`config.mk`:
```
export PLATFORM = ihp-sg13g2
export DESIGN_NAME = tx_handshake
export DESIGN_NICKNAME = d
export VERILOG_FILES = /design/src/rtl/tx_handshake.sv
export SDC_FILE = /design/constraint.sdc
export NUM_CORES = 1
export LEC_CHECK = 0
export BUFFER_PORTS_ARGS = -buffer_cell sg13g2_buf_2
export CAP_MARGIN = 40
export CORE_ASPECT_RATIO = 0.8
export CORE_UTILIZATION = 60
export DETAILED_ROUTE_END_ITERATION = 12
export GPL_TIMING_DRIVEN = 0
export PLACE_DENSITY = 0.86
export SKIP_LAST_GASP = 1
export SYNTH_ARGS = -nofsm -noshare
export SYNTH_HDL_FRONTEND = slang
export SYNTH_SLANG_ARGS = --single-unit
export TNS_END_PERCENT = 5
```
`constraint.sdc`:
```
create_clock -name clk -period 2.3 [get_ports clk]
set_input_delay 0.46 -clock clk [delete_from_list [all_inputs] [get_ports clk]]
set_output_delay 0.46 -clock clk [all_outputs]
set_load 0.05 [all_outputs]
```
`src/rtl/tx_handshake.sv`:
```
// tx_handshake: transmit-side handshake between the router core and the TX unit.
//
// The core pushes packets into a small circular FIFO with single-cycle pushes.
// Each packet is offered to the TX unit with a four-phase Valid/Ready
// handshake: wait for Ready high, raise Valid, TX drops Ready to accept,
// drop Valid, then wait for Ready to return.
// A packet that is not accepted within TIMEOUT cycles is discarded and
// flagged on tx_err.
//
// Ports:
//   clk            rising-edge clock
//   rst            synchronous, active-high reset
//   rc_pkt_valid   core pushes rc_pkt_data this cycle
//   rc_pkt_data    packet from core (DATA_W bits)
//   tx_rdy         FIFO not full; core may push
//   tx_sent        one-cycle pulse per packet accepted by TX
//   tx_ovf         sticky; a push arrived while the FIFO was full
//   tx_err         sticky; a packet was aborted by timeout
//   TX_Data_Ready  TX unit ready; TX drops it to accept
//   TX_Data_Valid  packet on TX_Data is valid
//   TX_Data        packet to TX unit (DATA_W bits)
module tx_handshake #(
   parameter int DATA_W  = 8,
   parameter int DEPTH   = 2,
   parameter int TIMEOUT = 255
) (
   input  logic              clk,
   input  logic              rst,
   input  logic              rc_pkt_valid,
   input  logic [DATA_W-1:0] rc_pkt_data,
   output logic              tx_rdy,
   output logic              tx_sent,
   output logic              tx_ovf,
   output logic              tx_err,
   input  logic              TX_Data_Ready,
   output logic              TX_Data_Valid,
   output logic [DATA_W-1:0] TX_Data
);

   localparam int                PTR_W      = $clog2(DEPTH);
   localparam int                CNT_W      = PTR_W + 1;
   localparam logic [CNT_W-1:0]  FULL_CNT   = CNT_W'(DEPTH);
   localparam logic [PTR_W-1:0]  PTR_LAST   = PTR_W'(DEPTH - 1);
   localparam logic [15:0]       TIMER_LAST = 16'(TIMEOUT - 1);

   typedef enum logic [1:0] {
      ST_RST     = 2'd0,
      ST_IDLE    = 2'd1,
      ST_SEND    = 2'd2,
      ST_RELEASE = 2'd3
   } state_t;

   state_t              state_r;
   logic [DATA_W-1:0]   mem_r [DEPTH];
   logic [PTR_W-1:0]    wr_ptr_r;
   logic [PTR_W-1:0]    rd_ptr_r;
   logic [CNT_W-1:0]    count_r;
   logic [15:0]         timer_r;
   logic                pop_s;
   logic                full_s;
   logic                push_ok_s;

   // Circular pointer advance; DEPTH is a power of two but the wrap is explicit.
   function automatic logic [PTR_W-1:0] ptr_inc(input logic [PTR_W-1:0] ptr);
      if (ptr == PTR_LAST) begin
         return {PTR_W{1'b0}};
      end else begin
         return ptr + PTR_W'(1);
      end
   endfunction

   // The head leaves the FIFO when SEND ends, either by acceptance or by timeout.
   // The Ready test comes first, so acceptance wins over a coinciding timeout.
   always_comb begin
      pop_s = 1'b0;
      if (state_r == ST_SEND) begin
         if (!TX_Data_Ready) begin
            pop_s = 1'b1;
         end else if (timer_r == TIMER_LAST) begin
            pop_s = 1'b1;
         end else begin
            pop_s = 1'b0;
         end
      end else begin
         pop_s = 1'b0;
      end
   end

   // A push into a full FIFO still fits when a pop frees a slot in the same cycle.
   assign full_s    = (count_r == FULL_CNT);
   assign push_ok_s = rc_pkt_valid && (!full_s || pop_s);
   assign tx_rdy    = !full_s;

   // FIFO storage, pointers, occupancy and the sticky overflow flag.
   always_ff @(posedge clk) begin
      if (rst) begin
         wr_ptr_r <= {PTR_W{1'b0}};
         rd_ptr_r <= {PTR_W{1'b0}};
         count_r  <= {CNT_W{1'b0}};
         tx_ovf   <= 1'b0;
      end else begin
         if (push_ok_s) begin
            mem_r[wr_ptr_r] <= rc_pkt_data;
            wr_ptr_r        <= ptr_inc(wr_ptr_r);
         end
         if (pop_s) begin
            rd_ptr_r <= ptr_inc(rd_ptr_r);
         end
         case ({push_ok_s, pop_s})
            2'b10:   count_r <= count_r + CNT_W'(1);
            2'b01:   count_r <= count_r - CNT_W'(1);
            default: count_r <= count_r;
         endcase
         if (rc_pkt_valid && !push_ok_s) begin
            tx_ovf <= 1'b1;
         end
      end
   end

   // Handshake state machine; every output is registered alongside the next state.
   always_ff @(posedge clk) begin
      if (rst) begin
         state_r       <= ST_RST;
         timer_r       <= 16'd0;
         TX_Data_Valid <= 1'b0;
         TX_Data       <= {DATA_W{1'b0}};
         tx_sent       <= 1'b0;
         tx_err        <= 1'b0;
      end else begin
         tx_sent <= 1'b0;
         case (state_r)
            ST_RST: begin
               TX_Data_Valid <= 1'b0;
               if (TX_Data_Ready) begin
                  state_r <= ST_IDLE;
               end else begin
                  state_r <= ST_RST;
               end
            end
            ST_IDLE: begin
               if ((count_r != {CNT_W{1'b0}}) && TX_Data_Ready) begin
                  TX_Data       <= mem_r[rd_ptr_r];
                  timer_r       <= 16'd0;
                  TX_Data_Valid <= 1'b1;
                  state_r       <= ST_SEND;
               end else begin
                  TX_Data_Valid <= 1'b0;
                  state_r       <= ST_IDLE;
               end
            end
            ST_SEND: begin
               if (!TX_Data_Ready) begin
                  tx_sent       <= 1'b1;
                  TX_Data_Valid <= 1'b0;
                  state_r       <= ST_RELEASE;
               end else if (timer_r == TIMER_LAST) begin
                  // Abort: the packet is dropped and the TX unit must re-arm via RST.
                  tx_err        <= 1'b1;
                  TX_Data_Valid <= 1'b0;
                  state_r       <= ST_RST;
               end else begin
                  timer_r       <= timer_r + 16'd1;
                  TX_Data_Valid <= 1'b1;
                  state_r       <= ST_SEND;
               end
            end
            ST_RELEASE: begin
               TX_Data_Valid <= 1'b0;
               if (TX_Data_Ready) begin
                  state_r <= ST_IDLE;
               end else begin
                  state_r <= ST_RELEASE;
               end
            end
            default: begin
               TX_Data_Valid <= 1'b0;
               state_r       <= ST_RST;
            end
         endcase
      end
   end

endmodule
```
==> results.ini, run 1 <==
[sta]
tns_ns=0
hold_ws_ns=0.298
min_period_ns=1.87
period_share_pct=81.3
drv_fanout=0
final_max_slew_viol_count=0
setup_slack_ns=0.431
relSlewSlack_pct=85.4
setup_viol_count_final=0
finalHoldViolations=0
rsz0062_at_grt=no
worst_pin_slew_ns=0.367
fin_skew_ns=0.00800
fmax_ghz=0.535

[power]
power_density_nw_per_um2=350
p_leak_nw=149
ir_drop_uv=2550

[placed_design]
port_buffers=22
place_inst=346
dp_hpwl_um=6070
post-place-ws_ns=0.199
place_congestion=0.457

[die]
fp.dieH_um=114
core_area_um2=7440
initial_core_util_pct=62.9
io_pins=25
fp-row-count=20
die_x_um=134
tap-cell-count=0
dieArea_um2=15200

[clocking]
clockBufferDepth=2
cts_hold_buffers=0
cts_setup_buffers=0
cts_tree=done
path_clk_slew_ns=0.05
numCtsBuffers=9
clk_latency_ns=0.24
cts-root-buf=buf_4
htree_levels=3
clock_sinks=50
ctsResizeCount=0

[min_path]
hold_depth=2
hold_path_end=tx_err$_SDFFE_PP0P_
min_from=tx_err$_SDFFE_PP0P_
hold_class=reg2reg

[route]
metal2Wirelength_um=4060
vias=2073
wl_per_cell_um=21.7
ant_nets=0
wirelength_um=7850
metal3_length_um=3570
dr.pass1.iters=4
drt_iter0_markers=160
drc=0
metal4_length_um=212
via_per_inst=5.74

[critical_path]
critical_path_required_ns=2.42
slowest_delay_ns=0.33
reg2reg_slack_ns=0.44
cp-end-kind=flip-flop
crit_path_frequent_cell=buf_1
r2r_cells=9
crit_path_cell_trace=buf_1 -> buf_1 -> nor2b_1 -> and4_1 -> nand4_1 -> a21oi_2 -> mux2_1
start_kind=primary input
critPathTopFamily=simple AND/OR/NAND/NOR gates
crit_path_top_delay_cell=a21oi_2
rr_endpoint=timer_r[10]$_SDFFE_PP0P_
path_buf_inv=2
arrival_ns=1.99
r2r-start=timer_r[4]$_SDFFE_PP0P_
critical_path.max_fanout=8
critical_path_class=in2reg

[cells_and_area]
multi_input_area_um2=2080
drive_gt1_share_pct=9.42
utilization_pct=73.4
register_area_um2=2450
fill_cells=333
area_growth_pct=16.8
diodes=0
nets=369
final_cell_mix=dfrbpq_1, tiehi, nor2_1
final_cells=361

[synthesis]
synth_area_um2=4680
synth_comb_area_leader=simple AND/OR/NAND/NOR gates
seq_area_frac_synth_pct=52.4
synth_xor_area_share_pct=0.931
ys_seq_elements=50
yosys.area_share.simple_pct=24.7
netlist_instances=266
yosys_warnings=1
synth_compound_area_share_pct=8.81
synthMuxAreaShare_pct=10.1
avgSynthCellArea_um2=17.6
netlist-cell-type-count=26

[global_route]
first_global_vias=2110
grt.overflow.total=0
grt_first_pass_wirelength_um=12900
grt_max_degree=9
grt_usage_pct=7.69
grt_antenna_before_repair=0

[run_status]
status=complete, no violations

[run]
maxCapViolations=0

[cells by family after synthesis]
logic type | count (synthesis)
and+or+nand+nor | 123
DFF | 50
AOI/OAI and AO/OA | 41
muxes | 26
buffers and inverters | 22
xor gates and xnor gates | 3
other | 1
[cells in the mapped netlist (all sizes together)]
| cell | number | area share, % |
|---|---|---|
| a21o | 2 | 0.54 |
| a21oi | 18 | 3.7 |
| a221oi | 3 | 0.93 |
| a22oi | 3 | 0.70 |
| and3 | 2 | 0.54 |
| and4 | 4 | 1.2 |
| buf | 10 | 1.6 |
| dfrbpq | 50 | 52 |
| inv | 12 | 1.4 |
| mux2 | 26 | 10 |
| nand2 | 14 | 2.2 |
| nand2b | 4 | 0.78 |
| nand3 | 17 | 3.3 |
| nand3b | 3 | 0.81 |
| nand4 | 12 | 2.8 |
| nor2 | 30 | 4.7 |
| nor2b | 10 | 1.9 |
| nor3 | 11 | 2.1 |
| nor4 | 1 | 0.47 |
| o21ai | 15 | 2.9 |
| or2 | 4 | 0.78 |
| or3 | 9 | 2.4 |
| or4 | 2 | 0.62 |
| tiehi | 1 | 0.16 |
| xor2 | 3 | 0.93 |
[worst max-delay path by stage]
stage / startpoint / slack (ns) / end / depth (start not counted)
after floorplan: TX_Data_Ready / 0.57 / mem_r[1][0]$_DFFE_PP_ / 6
after global routing: timer_r[4]$_SDFFE_PP0P_ / 0.29 / timer_r[3]$_SDFFE_PP0P_ / 9
after detailed placement: TX_Data_Ready / 0.20 / mem_r[1][7]$_DFFE_PP_ / 7
after global placement: TX_Data_Ready / 0.25 / timer_r[3]$_SDFFE_PP0P_ / 6
final: TX_Data_Ready / 0.43 / mem_r[1][7]$_DFFE_PP_ / 7
after CTS: TX_Data_Ready / 0.45 / mem_r[1][7]$_DFFE_PP_ / 7
[sequential cells by signal, indices dropped and copies added (netlist names)]
register,count
TX_Data,8
TX_Data_Valid,1
state_r,2
count_r,2
rd_ptr_r,1
timer_r,16
tx_ovf,1
tx_sent,1
wr_ptr_r,1
mem_r,16
tx_err,1
[power by group]
| part | internal, mW | switching [mW] |
|---|---|---|
| clock | 0.152 | 0.188 |
| sequential | 1.32 | 0.0397 |
| combinational | 0.106 | 0.105 |
| total | 1.58 | 0.332 |
[worst reg2reg max path: stages (launching register included)]
cell and delay (ns):
dfrbpq_1 0.26, nand4_1 0.22, nor4_2 0.19, buf_1 0.19, a21o_1 0.14, buf_1 0.15, buf_1 0.14, buf_1 0.22
o21ai_1 0.13, a21oi_1 0.09
[per-layer routing]
metal   GRT usage, %  vias up  part of all wire (%)
Metal5             0        -                     0
Metal4             0        0                   2.7
Metal3          12.4       48                    46
Metal2          19.3      897                    52
Metal1             -     1128                     -
[layout make-up]
class	count	area share [%]
multi-input cells	193	38.1
repair buffers	31	4.85
tie cells	50	6.65
inverters	12	1.20
clock buffers	9	2.39
flip-flops and latches	50	44.9
plain buffers	10	1.33
clock inverters	6	0.598
[through the flow]
stage | power (mW) | cell area [um^2]
detailed placement | 1.59 | 5300
global placement | 1.57 | 5230
floorplan | 1.53 | 5030
CTS | 1.92 | 5460
finish | 1.91 | 5460
global route | 1.98 | 5460
Power figures use the tool's default switching activity.
==> run 2: changes to the inputs <==
Settings changed: ABC_AREA set to 1, CORE_UTILIZATION 60 to 58, PLACE_DENSITY 0.86 to 0.84.
Clock period 2.3 ns to 1.8 ns, I/O delays scaled along.
==> run 2 against run 1 <==
Sequential power grew 24%. Clock power grew 28%. Clock skew shrank 0.00099 ns. Synthesized cell count grew 12%. Non-clock buffer count grew 1. Routed wire length shrank 2.1%. Clock-buffer cell count is the same. Largest cell class unchanged. Highest routed layer is now Metal5.
==> results.ini, run 2 <==
[run_status]
status=complete, no violations

[clocking]
clock_sinks=50
clockBufferDepth=2
cts_tree=done
numCtsBuffers=9
cts-root-buf=buf_4
ctsResizeCount=0
cts_setup_buffers=0
cts_hold_buffers=0
path_clk_slew_ns=0.05
clk_latency_ns=0.24
htree_levels=3

[route]
ant_nets=0
via_per_inst=5.23
vias=2067
wl_per_cell_um=19.5
drc=0
drt_iter0_markers=63
wirelength_um=7680
dr.pass1.iters=4

[cells_and_area]
final_cells=395
diodes=0
top_regs=mem_r (16), timer_r (16), TX_Data (8)
nets=403
area_growth_pct=17.6
fin_area_um2=5360
register_area_um2=2450
fill_cells=373
final_common_cell=nand2_1
multi_input_area_um2=1850
final_cell_mix=nand2_1, dfrbpq_1, tiehi
drive_gt1_share_pct=15.7
utilization_pct=72.0

[critical_path]
critical_path_required_ns=1.91
crit_path_top_delay_cell=dfrbpq_1
critPathTopFamily=simple AND/OR/NAND/NOR gates
critical_path.max_fanout=8
critical_path_class=reg2reg
slowest_delay_ns=0.22
crit_path_frequent_cell=nor2_2
path_buf_inv=3
reg2reg_slack_ns=0.16
r2r_cells=14
cp-end-kind=flip-flop
crit_path_cell_trace=inv_1 -> nor2_2 -> nand2_2 -> nor2_2 -> nand3_1 -> nand2_2 -> nor2_2 -> buf_1 -> nor2_2 -> buf_1 -> nor2_2 -> nand2_1 -> nand2_1 -> nor2_1
arrival_ns=1.75
r2r-start=timer_r[1]$_SDFFE_PP0P_
rr_endpoint=timer_r[7]$_SDFFE_PP0P_
start_kind=flip-flop

[synthesis]
avgSynthCellArea_um2=15.3
ys_seq_elements=50
yosysTopAreaCellShare_pct=53.7
yosysTopAreaCell=dfrbpq_1
synth_common_cells=nand2_1, dfrbpq_1, a21oi_1
synthFlopType=dfrbpq_1
yosys_warnings=1
synth_area_leaders=dfrbpq_1, nand2_1, a21oi_1, o21ai_1, nor2_1
seq_area_frac_synth_pct=53.7
netlist-cell-type-count=27
synth_area_um2=4560
synth.most_common_cell=nand2_1
netlist_instances=298

[sta]
rsz0062_at_grt=no
min_period_ns=1.64
final_max_slew_viol_count=0
period_share_pct=90.9
setup_viol_count_final=0
tns_ns=0
relSlewSlack_pct=86.5
fin_skew_ns=0.00701
hold_ws_ns=0.291
finalHoldViolations=0
setup_slack_ns=0.164
drv_fanout=0
worst_pin_slew_ns=0.339
fmax_ghz=0.611

[min_path]
hold_depth=2
min_from=mem_r[0][3]$_DFFE_PP_
hold_path_end=mem_r[0][3]$_DFFE_PP_
hold_class=reg2reg

[power]
power_density_nw_per_um2=437
p_leak_nw=148
ir_drop_uv=5930
power_mw=2.34

[global_route]
first_global_vias=2116
grt_antenna_before_repair=0
grt_usage_pct=7.61
grt.overflow.total=0
grt_first_pass_wirelength_um=12600
grt_max_degree=9

[placed_design]
place_congestion=0.469
post-place-ws_ns=0.00673
placed_area_um2=5200
port_buffers=24
place_inst=380
dp_hpwl_um=5980

[die]
fp-row-count=20
initial_core_util_pct=61.3
dieArea_um2=15300
die_x_um=134
tap-cell-count=0
fp.dieH_um=114
io_pins=25
core_area_um2=7440

[run]
maxCapViolations=0

==> run 2: cell count changes after synthesis, moves of 9 or more <==
cell     change
or3_1        -9
nand2_1     +37
nand4_1      -9
mux2_1      -26
nand2_2      +9
a21oi_1     +16
nor2_2      +11
inv_1       +14
==> run 2: worst max path at each step <==
| stage | from | depth (start not counted) | slack, ns | endpoint |
|---|---|---|---|---|
| after floorplan | TX_Data_Ready | 10 | 0.56 | mem_r[0][0]$_DFFE_PP_ |
| after global routing | timer_r[1]$_SDFFE_PP0P_ | 14 | 0.05 | timer_r[7]$_SDFFE_PP0P_ |
| after CTS | timer_r[1]$_SDFFE_PP0P_ | 14 | 0.22 | timer_r[7]$_SDFFE_PP0P_ |
| final | timer_r[1]$_SDFFE_PP0P_ | 14 | 0.16 | timer_r[7]$_SDFFE_PP0P_ |
| after detailed placement | TX_Data_Ready | 9 | 0.007 | TX_Data[2]$_SDFFE_PP0P_ |
| after global placement | TX_Data_Ready | 11 | 0.19 | mem_r[1][6]$_DFFE_PP_ |
==> run 2: kinds of logic after synthesis <==
group           synth area share, %
xor+xnor                      0.955
compound gates                 12.3
simple gates                   27.4
other cells                   0.159
buf+inv                        5.41
flops                          53.7
==> run 2: cell type report <==
cell class / instances / share of cell area (%)
Sequential cell: 50 / 45.7
Clock inverter: 6 / 0.609
Clock buffer: 9 / 2.44
Inverter: 29 / 3.05
Multi-Input combinational cell: 209 / 34.6
Buffer: 9 / 1.56
Timing Repair Buffer: 33 / 5.28
Tie cell: 50 / 6.77
==> run 2: worst min-delay path, delay by kind of cell (launching register included) <==
kind / cells / cell delay [ns]
AOI/OAI and AO/OA: 1 / 0.04
DFF: 1 / 0.18
and+or+nand+nor: 1 / 0.04
==> run 2: per-layer routing <==
metal | wire (um) | up-vias | GRT usage, %
Metal1 | - | 1153 | -
Metal5 | 3 | - | 0
Metal4 | 97 | 2 | 0
Metal3 | 3370 | 21 | 11.9
Metal2 | 4210 | 891 | 19.6
==> run 2: where the power goes <==
part,internal [mW],switching (mW)
logic,0.0838,0.127
registers,1.65,0.0401
clock network,0.194,0.242
total,1.93,0.409
